[src/rtl/tff_counter_pkg.sv]
// Shared definitions for the T flip-flop up/down counter: operating-mode encodings.
package tff_counter_pkg;

    typedef enum logic [1:0] {
        MODE_HOLD = 2'b00,
        MODE_UP   = 2'b01,
        MODE_DOWN = 2'b10,
        MODE_LOAD = 2'b11
    } cnt_mode_t;

endpackage

[src/rtl/tff_cell.sv]
// Single T flip-flop storage cell with synchronous active-high reset.
module tff_cell (
    input  logic clock,
    input  logic reset,
    input  logic t,
    output logic q
);

    // NOTE: sequential state is always assigned with <= so every cell samples pre-edge values.
    always_ff @(posedge clock) begin
        if (reset) begin
            q <= 1'b0;
        end else if (t) begin
            q <= ~q;
        end
    end

endmodule

[src/rtl/tff_updown_counter.sv]
// Modulo-MOD hold/up/down/load counter built from per-bit T flip-flop cells.
// Optional registered Gray-code output is enabled by defining TFF_COUNTER_GRAY_EN.
module tff_updown_counter
    import tff_counter_pkg::*;
#(
    parameter int WIDTH    = 4,
    parameter int MOD      = 16,
    parameter bit SATURATE = 1'b0
) (
    input  logic             clock,
    input  logic             reset,
    input  logic [1:0]       mode,
    input  logic [WIDTH-1:0] load_val,
    output logic [WIDTH-1:0] count,
    output logic             tc,
    output logic             wrap
`ifdef TFF_COUNTER_GRAY_EN
    ,
    output logic [WIDTH-1:0] count_gray
`endif
);

    // One extra bit keeps MOD == 2**WIDTH from aliasing MOD-1 comparisons and increments.
    localparam logic [WIDTH:0] MAX_CNT = (WIDTH + 1)'(MOD - 1);
    localparam logic [WIDTH:0] ONE     = (WIDTH + 1)'(1);

    cnt_mode_t        op;
    logic [WIDTH:0]   cnt_ext;
    logic [WIDTH:0]   load_ext;
    logic [WIDTH:0]   next_ext;
    logic [WIDTH-1:0] next_cnt;
    logic [WIDTH-1:0] toggle;
    logic             wrap_next;
    logic             unused_next_msb;

    assign op       = cnt_mode_t'(mode);
    assign cnt_ext  = {1'b0, count};
    assign load_ext = {1'b0, load_val};

    // NOTE: every always_comb output gets a default first so no path can infer a latch.
    always_comb begin
        next_ext  = cnt_ext;
        wrap_next = 1'b0;
        case (op)
            MODE_UP: begin
                if (cnt_ext > MAX_CNT) begin
                    next_ext = '0;
                end else if (cnt_ext == MAX_CNT) begin
                    if (!SATURATE) begin
                        next_ext  = '0;
                        wrap_next = 1'b1;
                    end
                end else begin
                    next_ext = cnt_ext + ONE;
                end
            end
            MODE_DOWN: begin
                if (cnt_ext > MAX_CNT) begin
                    next_ext = '0;
                end else if (cnt_ext == '0) begin
                    if (!SATURATE) begin
                        next_ext  = MAX_CNT;
                        wrap_next = 1'b1;
                    end
                end else begin
                    next_ext = cnt_ext - ONE;
                end
            end
            MODE_LOAD: begin
                next_ext = (load_ext > MAX_CNT) ? MAX_CNT : load_ext;
            end
            default: begin
                next_ext = cnt_ext;
            end
        endcase
    end

    // next never exceeds MOD-1, so its top bit is always zero.
    assign next_cnt        = next_ext[WIDTH-1:0];
    assign unused_next_msb = next_ext[WIDTH];

    // Cells only flip where the next value differs from the current one.
    assign toggle = count ^ next_cnt;

    for (genvar i = 0; i < WIDTH; i++) begin : g_cell
        tff_cell u_cell (
            .clock (clock),
            .reset (reset),
            .t     (toggle[i]),
            .q     (count[i])
        );
    end

    assign tc = ((op == MODE_UP)   && (cnt_ext == MAX_CNT)) ||
                ((op == MODE_DOWN) && (count == '0));

    always_ff @(posedge clock) begin
        if (reset) begin
            wrap <= 1'b0;
        end else begin
            wrap <= wrap_next;
        end
    end

`ifdef TFF_COUNTER_GRAY_EN
    always_ff @(posedge clock) begin
        if (reset) begin
            count_gray <= '0;
        end else begin
            count_gray <= next_cnt ^ (next_cnt >> 1);
        end
    end
`endif

endmodule

[config.mk]
export PLATFORM = ihp-sg13g2
export DESIGN_NAME = tff_updown_counter
export DESIGN_NICKNAME = d
export VERILOG_FILES = /design/src/rtl/tff_counter_pkg.sv /design/src/rtl/tff_cell.sv /design/src/rtl/tff_updown_counter.sv
export SDC_FILE = /design/constraint.sdc
export NUM_CORES = 1
export LEC_CHECK = 0
export CAP_MARGIN = 25
export CORE_AREA = 30 30 93 96
export CTS_CLUSTER_SIZE = 7
export DETAILED_ROUTE_END_ITERATION = 8
export DIE_AREA = 0 0 123 126
export DONT_BUFFER_PORTS = 1
export GPL_TIMING_DRIVEN = 0
export HOLD_SLACK_MARGIN = 0.05
export PLACE_DENSITY_LB_ADDON = 0.08
export SKIP_LAST_GASP = 1
export SLEW_MARGIN = 20
export SYNTH_ARGS = -nofsm -noshare
export SYNTH_HDL_FRONTEND = slang
export SYNTH_SLANG_ARGS = --single-unit
[constraint.sdc]
create_clock -name clock -period 1.2 [get_ports clock]
set_input_delay 0.18 -clock clock [delete_from_list [all_inputs] [get_ports clock]]
set_output_delay 0.18 -clock clock [all_outputs]
set_load 0.03 [all_outputs]
# Yosys cells after proc, flatten, opt, wreduce, memory -nomap -nowiden
# Index checks and enable logic that the tools add are counted.
[totals]
inputBits = 8
regBits = 5
elab_cells = 34
[op_classes]
n_eq_ne = 4
n_reduce_logical = 5
addsub = 2
n_bitwise = 5
order_cmp = 2
n_mux = 11
[op_table]
columns = ["cell", "count"]
rows = [
  ["$mux 4", 5],
  ["$pmux 4 s3", 1],
  ["$gt 4x4->1 const B", 2],
  ["$logic_not 5->1", 1],
  ["$add 4x1->4 const B", 1],
  ["$eq 2x2->1 const B", 2],
  ["$eq 4x4->1 const B", 1],
  ["$logic_not 4->1", 1],
  ["$mux 1", 4],
  ["$not 1->1", 4],
  ["$sub 4x1->4 const B", 1],
  ["$xor 4x4->4", 1],
  ["$eq 2x1->1 const B", 1],
  ["$logic_and 1x1->1", 2],
  ["$pmux 1 s2", 1],
  ["$logic_or 1x1->1", 1],
]

# Depth between registers and ports, before layout
# Gate-level depths: netlist of the first run.
[logic_depth]
depth_word = 5
mapped_depth = 5
depth_no_buf = 4

# By module
# A second synthesis of the first run with hierarchy kept.
[unflattened]
cells_unflattened = 43
area_unflattened_um2 = 640.4
[by_module_without_submodules]
columns = ["mod", "seq_area_each_um2", "cells_each", "area_per_inst_um2", "n_inst"]
rows = [
  ["tff_updown_counter", 49.0, 27, 328.3, 1],
  ["tff_cell", 49.0, 4, 78.0, 4],
]

# Worst setup path after synthesis of the first run
# Ideal clock, no wire load.
[synth_path]
path_type = "reg-to-reg"
from = "register g_cell[1].u_cell.q"
to = "register wrap"
t_required_ns = 1.080
setup_slack_ns = 0.297
setup_time_ns = 0.120
stages_incl_launch_ff = 6
arrival_ns = 0.783
synth_period_minus_slack_ns = 0.903
path_buffers = 1
cell_sequence = "dfrbpq_1 > buf_16 > nor3_2 > and4_1 > nand2b_2 > nor2b_1"
[synth_between]
elab_chain_cells = 4
elab_cells_between_ends = 8
classes_between = "order compare (1); eq/ne (1); mux (5); reduce/logical (1)"
[synth_rtl]
columns = ["item", "line_no", "text"]
rows = [
  ["start: declaration", "tff_cell.sv:6", "output logic q"],
  ["start signal: assignment", "tff_cell.sv:14", "q <= ~q;"],
  ["parallel branches: the longest is 3 deep, another holds $gt 4x4->1", "n/a", ""],
  ["$pmux 1 s2 (*)", "tff_updown_counter.sv:44", "case (op)"],
  ["end signal: assignment", "tff_updown_counter.sv:101", "wrap <= wrap_next;"],
  ["end: declaration", "tff_updown_counter.sv:16", "output logic wrap"],
]
# Mark *: on every way between the ends.
# A chain may end at the register's enable or synchronous reset.

# Worst setup path after layout of the first run
[layout_path]
from = "register g_cell[1].u_cell.q"
to = "output port tc"
[layout_between]
elab_chain_cells = 3
elab_cells_between_ends = 5
classes_between = "eq/ne (1); reduce/logical (4)"
[layout_rtl]
columns = ["item", "line_no", "text"]
rows = [
  ["$eq 4x4->1 / $logic_not 4->1 (equally long branches)", "tff_updown_counter.sv:94, tff_updown_counter.sv:95", ""],
  ["$logic_and 1x1->1, on equally long branches", "tff_updown_counter.sv:94, tff_updown_counter.sv:95", ""],
  ["$logic_or 1x1->1 (*)", "tff_updown_counter.sv:94", "assign tc = ((op == MODE_UP) && (cnt_ext == MAX_CNT)) ||"],
  ["end: declaration", "tff_updown_counter.sv:15", "output logic tc,"],
]
# Mark *: on every way between the ends. The rest lies on a longest branch, timed or not.

==> metrics.txt, run 1 <==
YS warnings=1; WL Metal2=1043 um; TritonRoute pass-1 iters=4; Post-Synthesis Cells=59; max incr delay on CP=200 ps; final worst slack=70.79 ps; HPWL after detailed placement=1501 um; Chip Height=126 um; Initial Utilization=20.41%; post-synthesis simple-gate area fraction=23.95%; # IOs=14; WL per Instance=24.06 um; Seq/Total Area, Yosys=29.94%; peak fanout along the critical path=8; dominant cell type by area after synthesis=dfrbpq_1; post-route minimum period=1129 ps; Metal3 routed WL=678 um; initial DRC count=12; layout cell share with drive strength beyond 1=20.83%; Place WS=37.02 ps; Tap Cells=0; TritonCTS clock tree=built; mux cell area share after synthesis=2.217%; hold slack final=86.69 ps; Crit Path Class=reg2out; Clock Pin Slew Worst Setup and Hold Paths=40 ps; Cell Chain, Critical Path=buf_16 -> buf_2 -> nor3_2 -> and4_1 -> nand2b_2; CTS sink cnt=5; Slew HR=92.57%; largest family of logic cells by synthesized area=simple AND/OR/NAND/NOR gates; post-route cell area=923.5 um2; FF-to-FF path depth=6; P&R area growth vs syn=12.86%; LEAKAGE=195.3 nW; library cells used by synthesis=29; outcome=completed; area fraction in compound gates after synthesis=19.28%; Crit path depth=5; All-Layer GR Usage=1.617%; max_cap viols=0; top-area cell type share of the netlist area=29.94%; XOR/XNOR share of the synthesized area=5.322%; Clock Path Buffers=2; Root Buffer=buf_2; row count=17; vias in the first global route=430; Die ar.=15500 um2; maximum clock frequency=885.6 MHz; Post-Route Utilization=23.03%; Buffers on Ports=0; diode count=0; routed wire length=1732 um; GR Overflow Total=0; Hold Path Stages=1; max-fanout violation count=0; top sig layer=Metal4; CP max-delay cell=dfrbpq_2; final period utilization=94.10%; initial antenna violation count=0; most area-consuming cells after synthesis=dfrbpq_1 (30%), a21oi_1 (6.7%), o21ai_1 (6.7%); die extent in x=123 um; Total Power=0.4867 mW; Metal4 WL=10 um; dominant synthesized flop cell=dfrbpq_1; PD cells=526.9 nW/um2; Worst-Skew Late Latency=140 ps; placed cells=67; core region area=4010 um2; H-tree depth=1; actual slew at the worst max-slew pin=186.2 ps; CP Capture Type=output port; vias per std cell=5.458; Total Negative Setup Slacks=0 ps; Finished Layout Cells=72; Antenna Nets Post-Route=0; delay-heaviest family, CP=simple AND/OR/NAND/NOR gates; via count=393; total CTS buffers=3; Final Hold Fails=0; RSZ-0062 raised after global routing=false; FILL cells=293; crit start category=flop; syn avg cell area=13.87 um2; Worst Hold Class=in2reg; Critical Path RT=1020 ps; CP arrival=950 ps; Final GP Congestion=0.4716; WP buf/inv=2; final setup violating endpoints=0; detailed-route DRC error count=0; Placement Cell Area=876.4 um2; synthesized flop and latch total=5; Cell Area, Synth=818.3 um2; first-pass GRT wire length=2620 um; largest net degree at the start of global routing=9; Setup Skew=1.013 ps; Final Max Slew Viols=0; fin nets=81; Peak VDD IR=0.002898 V
[state kept, by name (all words and copies together) (netlist names)]
name / flops
g_cell.u_cell.q: 4
wrap: 1
[final cells by class]
type / instances / area [um2] / area share, %
tie: 5 / 36.29 / 3.929
timing repair buffer: 5 / 39.92 / 4.322
multi-input combinational: 40 / 415.5 / 44.99
clock inverter: 1 / 5.443 / 0.5894
sequential: 5 / 248.6 / 26.92
inverter: 5 / 29.03 / 3.143
buffer: 8 / 121.6 / 13.16
clock buffer: 3 / 27.22 / 2.947
[placed cells by master, fill, tap and decap left out]
cell type  count
a21o_1         1
a21oi_1        6
a221oi_1       1
a22oi_1        2
and2_1         2
and4_1         1
buf_1          7
buf_16         1
buf_2          6
buf_4          1
buf_8          1
dfrbpq_1       3
dfrbpq_2       2
inv_1          5
inv_2          1
mux2_1         1
nand2_1        5
nand2b_1       3
nand2b_2       1
nand3_1        1
nand3b_1       1
nand4_1        1
nor2_1         2
nor2b_1        1
nor2b_2        1
nor3_2         1
o21ai_1        6
tiehi          5
xnor2_1        1
xor2_1         2
[timing repair]
action,4_1_cts,5_1_grt
hold buffers,0,0
gates cloned,0,0
setup buffers,0,1
pin swaps,0,1
resized for setup,3,1
setup endpoints to repair,1,1
[logic make-up after synthesis]
group | Yosys count
flip-flops | 5
AND/OR/NAND/NOR | 20
other | 1
buffers and inverters | 13
XOR/XNOR | 3
multiplexers | 1
AO/OA/AOI/OAI | 16
[where the power goes]
part	switching, mW	total, mW	internal [mW]
registers	0.0133	0.260	0.246
clock network	0.0425	0.0942	0.0515
logic	0.0668	0.133	0.0660
[cells in the mapped netlist, types with 2 or more instances]
| master | number |
|---|---|
| buf_1 | 4 |
| nor2_1 | 2 |
| nand2b_1 | 3 |
| dfrbpq_1 | 5 |
| xor2_1 | 2 |
| nand2_1 | 5 |
| o21ai_1 | 6 |
| inv_1 | 4 |
| and2_1 | 2 |
| a22oi_1 | 2 |
| a21oi_1 | 6 |
[worst paths after layout]
check / from / end / slack, ps
hold / removal: reset / wrap$_SDFF_PP0_ / 90
setup reg to reg: g_cell[1].u_cell.q$_SDFFE_PP0P_ / g_cell[1].u_cell.q$_SDFFE_PP0P_ / 130
setup / recovery: g_cell[1].u_cell.q$_SDFFE_PP0P_ / tc / 70
hold reg to reg: g_cell[2].u_cell.q$_SDFFE_PP0P_ / g_cell[2].u_cell.q$_SDFFE_PP0P_ / 410
[metal layers]
| metal | vias up | global-route usage [%] |
|---|---|---|
| Metal3 | 2 | 2.499 |
| Metal5 | - | 0 |
| Metal4 | 0 | 0 |
| Metal2 | 172 | 4.183 |
| Metal1 | 219 | - |
[worst register-to-register path: stages (launching register included)]
cell and delay (ps):
dfrbpq_2 210, buf_16 80, buf_2 110, xor2_1 130
mux2_1 170, a221oi_1 180, nor2_1 60
(Power assumes the default switching activity.)
==> inputs of run 2 (changes only) <==
--- a/config.mk
+++ b/config.mk
@@ -7,6 +7,7 @@
 export LEC_CHECK = 0
 export CAP_MARGIN = 25
 export CORE_AREA = 30 30 93 96
+export CTS_BUF_LIST = sg13g2_buf_8
 export CTS_CLUSTER_SIZE = 7
 export DETAILED_ROUTE_END_ITERATION = 8
 export DIE_AREA = 0 0 123 126
@@ -15,7 +16,7 @@
 export HOLD_SLACK_MARGIN = 0.05
 export PLACE_DENSITY_LB_ADDON = 0.08
 export SKIP_LAST_GASP = 1
-export SLEW_MARGIN = 20
+export SLEW_MARGIN = 10
 export SYNTH_ARGS = -nofsm -noshare
 export SYNTH_HDL_FRONTEND = slang
 export SYNTH_SLANG_ARGS = --single-unit
==> metrics.txt, run 2 (synthesis gave the netlist of run 1 again) <==
Seq. cell area=244.9 um2; first-pass GRT wire length=2599 um; Worst-Skew Late Latency=120 ps; RSZ-0062 raised after global routing=false; switching part of the total=21.60%; Final Hold Fails=0; LEAKAGE=193.9 nW; Total Negative Setup Slacks=0 ps; final setup violating endpoints=0; peak fanout along the critical path=8; largest registers=g_cell.u_cell.q: 4 flops, wrap: 1 flops; detailed-route DRC error count=0; die extent in x=123 um; Tap Cells=0; maximum clock frequency=884.8 MHz; initial antenna violation count=0; Chip Height=126 um; TritonRoute pass-1 iters=4; area occupied by multi-input gates=415.5 um2; Clock Pin Slew Worst Setup and Hold Paths=20 ps; max-fanout violation count=0; routed wire length=1728 um; post-route minimum period=1130 ps; GR Overflow Total=0; max_cap viols=0; All-Layer GR Usage=1.604%; actual slew at the worst max-slew pin=176.1 ps; Buffers on Ports=0; vias in the first global route=432; WL per Instance=24.00 um; largest net degree at the start of global routing=9; Slew HR=92.98%; P&R area growth vs syn=17.74%; Antenna Nets Post-Route=0; crit start category=flop; layout cell share with drive strength beyond 1=18.06%; final period utilization=94.18%; # IOs=14; outcome=completed; Total Power=0.6335 mW; vias per std cell=5.431; HPWL after detailed placement=1501 um; Peak VDD IR=0.002435 V; Net Sw Power=0.1369 mW; CP arrival=950 ps; hold_buf cts=0; Initial Utilization=20.41%; Root Buffer=buf_8; PD cells=657.6 nW/um2; row count=17; Die ar.=15500 um2; Critical Path RT=1020 ps; most frequent cells in the layout=buf_1 (7), o21ai_1 (6), a21oi_1 (6); Clock Path Buffers=2; H-tree depth=1; Post-Route Utilization=24.03%; Setup Skew=0.1315 ps; Int Pwr=0.4965 mW; CP Capture Type=output port; Final GP Congestion=0.4716; Largest register FFs=4; initial DRC count=16; Worst Hold Class=in2reg; Final Max Slew Viols=0; diode count=0; core region area=4010 um2; Logic pwr share=21.0%; Clock Power Share=38.2%; most common cell after layout, fill and taps aside=buf_1; FILL cells=291; TritonCTS clock tree=built; via count=391; total CTS buffers=3; CTS sink cnt=5; Top reg by flops=g_cell.u_cell.q; fin nets=81; Crit Path Class=reg2out; Sequential Power Share=40.8%
[run 2: changes by cell type in the layout (fill, tap and decap cells not counted)]
cell	delta
buf_2	-3
buf_8	+3
dfrbpq_1	+2
dfrbpq_2	-2
[run 2: final timing paths]
check	slack [ps]	from	to	cells after the start
max reg2reg	110	g_cell[1].u_cell.q$_SDFFE_PP0P_	g_cell[1].u_cell.q$_SDFFE_PP0P_	6
min	110	reset	g_cell[0].u_cell.q$_SDFFE_PP0P_	1
max	70	g_cell[0].u_cell.q$_SDFFE_PP0P_	tc	5
min reg2reg	410	g_cell[2].u_cell.q$_SDFFE_PP0P_	g_cell[2].u_cell.q$_SDFFE_PP0P_	2
[run 2: timing repair]
item | 4_1_cts | 5_1_grt
resized for setup | 1 | 1
pin swaps | 0 | 1
setup buffers | 0 | 1
endpoints found under the setup margin | 1 | 1
[run 2: critical path, cell delays in order (launching register included)]
cell      delay [ps]
dfrbpq_1         220
buf_2            120
buf_2            120
and2_1           110
nand4_1          140
nand2b_2         120
[run 2: per-stage QoR]
stage	area, um2	worst slack, ps	hold WS (ps)	instances
after floorplan	847.3	297.3	232.7	63
after global placement	847.3	193.2	236.7	63
after detailed placement	876.4	37.02	238.5	67
after CTS	954.4	2.461	111.6	71
after global routing	963.4	14.34	114.2	72
final	963.4	69.83	113.5	72
[run 2: per-layer routing]
metal | track usage (%) | routed length (um) | vias to the layer above | part of all wire [%]
Metal2 | 4.123 | 1037 | 171 | 60
Metal4 | 0 | 0 | 0 | 0
Metal5 | 0 | 0 | - | 0
Metal1 | - | - | 220 | -
Metal3 | 2.499 | 690 | 0 | 40
[run 2: power by group through the flow]
| stage | Clock, mW | Combinational (mW) | Sequential (mW) |
|---|---|---|---|
| finish | 0.242 | 0.133 | 0.258 |
| global route | 0.255 | 0.145 | 0.260 |
| CTS | 0.247 | 0.132 | 0.259 |
| detailed placement | 0 | 0.130 | 0.261 |
| global placement | 0 | 0.129 | 0.261 |
| floorplan | 0 | 0.110 | 0.257 |
[run 2: final cells by class]
type | instances | area share (%)
clock buffer | 3 | 7.345
timing repair buffer | 5 | 4.143
multi-input combinational | 40 | 43.13
inverter | 5 | 3.013
tie | 5 | 3.766
clock inverter | 1 | 0.5650
buffer | 8 | 12.62
sequential | 5 | 25.42
==> inputs of run 3 (changes only) <==
--- a/config.mk
+++ b/config.mk
@@ -5,6 +5,7 @@
 export SDC_FILE = /design/constraint.sdc
 export NUM_CORES = 1
 export LEC_CHECK = 0
+export ABC_AREA = 1
 export CAP_MARGIN = 25
 export CORE_AREA = 30 30 93 96
 export CTS_BUF_LIST = sg13g2_buf_8
==> metrics.txt, run 3 <==
total CTS buffers=3; most common cell after layout, fill and taps aside=nand2_1; Final GP Congestion=0.4850; Clock Pin Slew Worst Setup and Hold Paths=20 ps; vias per std cell=5.423; Chip Height=126 um; Top reg by flops=g_cell.u_cell.q; maximum clock frequency=921.7 MHz; dominant cell type by area after synthesis=dfrbpq_1; Root Buffer=buf_8; final period utilization=90.41%; Clock Path Buffers=2; final setup violating endpoints=0; die extent in x=123 um; routed wire length=1823 um; YS warnings=1; dominant synthesized flop cell=dfrbpq_1; CTS sink cnt=5; diode count=0; CP arrival=900 ps; via count=385; GR Overflow Total=0; initial DRC count=15; FF-to-FF path depth=4; Metal3 routed WL=922 um; All-Layer GR Usage=1.772%; r2r startpoint=g_cell[0].u_cell.q$_SDFFE_PP0P_; end of the worst register-to-register path=wrap$_SDFF_PP0_; Place WS=142.4 ps; peak fanout along the critical path=8; most common cell in the netlist=nand2_1; WL per Instance=25.68 um; initial antenna violation count=0; Post-Synthesis Cells=61; post-route cell area=851.0 um2; layout cell share with drive strength beyond 1=22.54%; most area-consuming cells after synthesis=dfrbpq_1 (34%), nand2_1 (12%), nand3_1 (6.3%); core region area=4010 um2; actual slew at the worst max-slew pin=364.6 ps; WL Metal2=890 um; max_cap viols=0; post-route minimum period=1085 ps; Peak VDD IR=0.001652 V; detailed-route DRC error count=0; Largest register FFs=4; library cells used by synthesis=18; largest registers=g_cell.u_cell.q: 4 flops, wrap: 1 flops; Critical Path RT=1020 ps; # IOs=14; Final Max Slew Viols=0; first-pass GRT wire length=2736 um; Antenna Nets Post-Route=0; synthesized flop and latch total=5; Worst Hold Class=in2reg; Final Hold Fails=0; Placement Cell Area=754.8 um2; crit start category=flop; max-fanout violation count=0; PD cells=687.2 nW/um2; row count=17; Slew HR=85.46%; LEAKAGE=197.0 nW; Cell Area, Synth=725.8 um2; syn avg cell area=11.90 um2; Total Negative Setup Slacks=0 ps; HPWL after detailed placement=1495 um; largest net degree at the start of global routing=9; final worst slack=115.1 ps; Metal4 WL=11 um; FILL cells=305; RSZ-0062 raised after global routing=false; vias in the first global route=434; top-area cell type share of the netlist area=33.75%; most frequent cells after synthesis=nand2_1 (12), dfrbpq_1 (5), inv_1 (5), nand3_1 (5), nor2_1 (5); TritonRoute pass-1 iters=4; Tap Cells=0; most frequent cells in the layout=nand2_1 (12), inv_1 (6), buf_1 (6); P&R area growth vs syn=17.25%; CP Capture Type=output port; Setup Skew=1.247 ps; Buffers on Ports=0; outcome=completed; Seq/Total Area, Yosys=33.75%; R2R Setup Slk=400 ps; hold_buf cts=0; fin nets=80; H-tree depth=1; Hold EP=g_cell[1].u_cell.q$_SDFFE_PP0P_; TritonCTS clock tree=built; Crit Path Class=reg2out; Hold Path Stages=1; Die ar.=15500 um2; Worst-Skew Late Latency=120 ps; Hold Startpoint=reset; Initial Utilization=18.10%
-- run 3: cell count changes in the layout (fill, tap and decap cells not counted), moves of 2 or more --
cell,previous run,this run
dfrbpq_2,0,3
o21ai_1,6,1
dfrbpq_1,5,2
nor2_2,0,3
nand2_2,0,2
nand2_1,5,12
and2_1,2,0
buf_2,3,0
a21oi_1,6,4
nor2_1,2,5
nand3_1,1,5
xor2_1,2,0
-- run 3: worst max path at each step --
stage | startpoint | endpoint | slack, ps | cells past startpoint
floorplan | g_cell[0].u_cell.q$_SDFFE_PP0P_ | tc | 310 | 2
global placement | g_cell[0].u_cell.q$_SDFFE_PP0P_ | tc | 150 | 2
detailed placement | g_cell[0].u_cell.q$_SDFFE_PP0P_ | tc | 140 | 2
CTS | g_cell[0].u_cell.q$_SDFFE_PP0P_ | tc | 0.2 | 2
global route | g_cell[0].u_cell.q$_SDFFE_PP0P_ | tc | 20 | 2
finish | g_cell[0].u_cell.q$_SDFFE_PP0P_ | tc | 120 | 2
-- run 3: power by group --
part           switching [mW]  total (mW)  internal [mW]
clock                  0.0621       0.248          0.186
sequential             0.0152       0.261          0.245
combinational          0.0493      0.0763         0.0270
total                   0.127       0.585          0.458
-- run 3: area by class of cell --
class / instances / area (um2) / area share (%)
flip-flops and latches: 5 / 250.4 / 29.42
inverters: 7 / 41.73 / 4.904
tie cells: 5 / 36.29 / 4.264
clock buffers: 3 / 70.76 / 8.316
repair buffers: 2 / 14.52 / 1.706
plain buffers: 4 / 29.03 / 3.412
clock inverters: 1 / 5.443 / 0.6397
multi-input cells: 44 / 402.8 / 47.33
-- run 3: what timing repair did --
action,4_1_cts,5_1_grt
pin swaps,2,2
resized for setup,0,3
setup buffers,0,2
endpoints found under the setup margin,1,1
-- run 3: logic make-up after synthesis --
kind of cell	synth area share, %
compound gates	11.24
other cells	1.000
simple gates	44.25
flops	33.75
buf+inv	9.751
-- run 3: worst max-delay path, stage by stage (launching register included) --
cell and delay [ps]:
dfrbpq_2 230, nand4_1 190, o21ai_1 360
-- run 3: routing by layer --
metal | global-route usage [%] | part of all wire [%] | up-vias
Metal3 | 3.129 | 51 | 4
Metal2 | 4.063 | 49 | 170
Metal5 | 0 | 0 | -
Metal1 | - | - | 211
Metal4 | 0 | 0.60 | 0
-- run 3: stage by stage --
step | hold WS (ps) | total power, mW | cells | utilization (%)
2_1_floorplan | 232.7 | 0.3209 | 65 | -
3_3_place_gp | 242.2 | 0.3377 | 65 | 18.82
3_5_place_dp | 242.0 | 0.3370 | 65 | 18.82
4_1_cts | 110.0 | 0.5934 | 69 | 20.72
5_1_grt | 110.0 | 0.6173 | 71 | 21.22
6_report | 110.0 | 0.5848 | 71 | 21.22
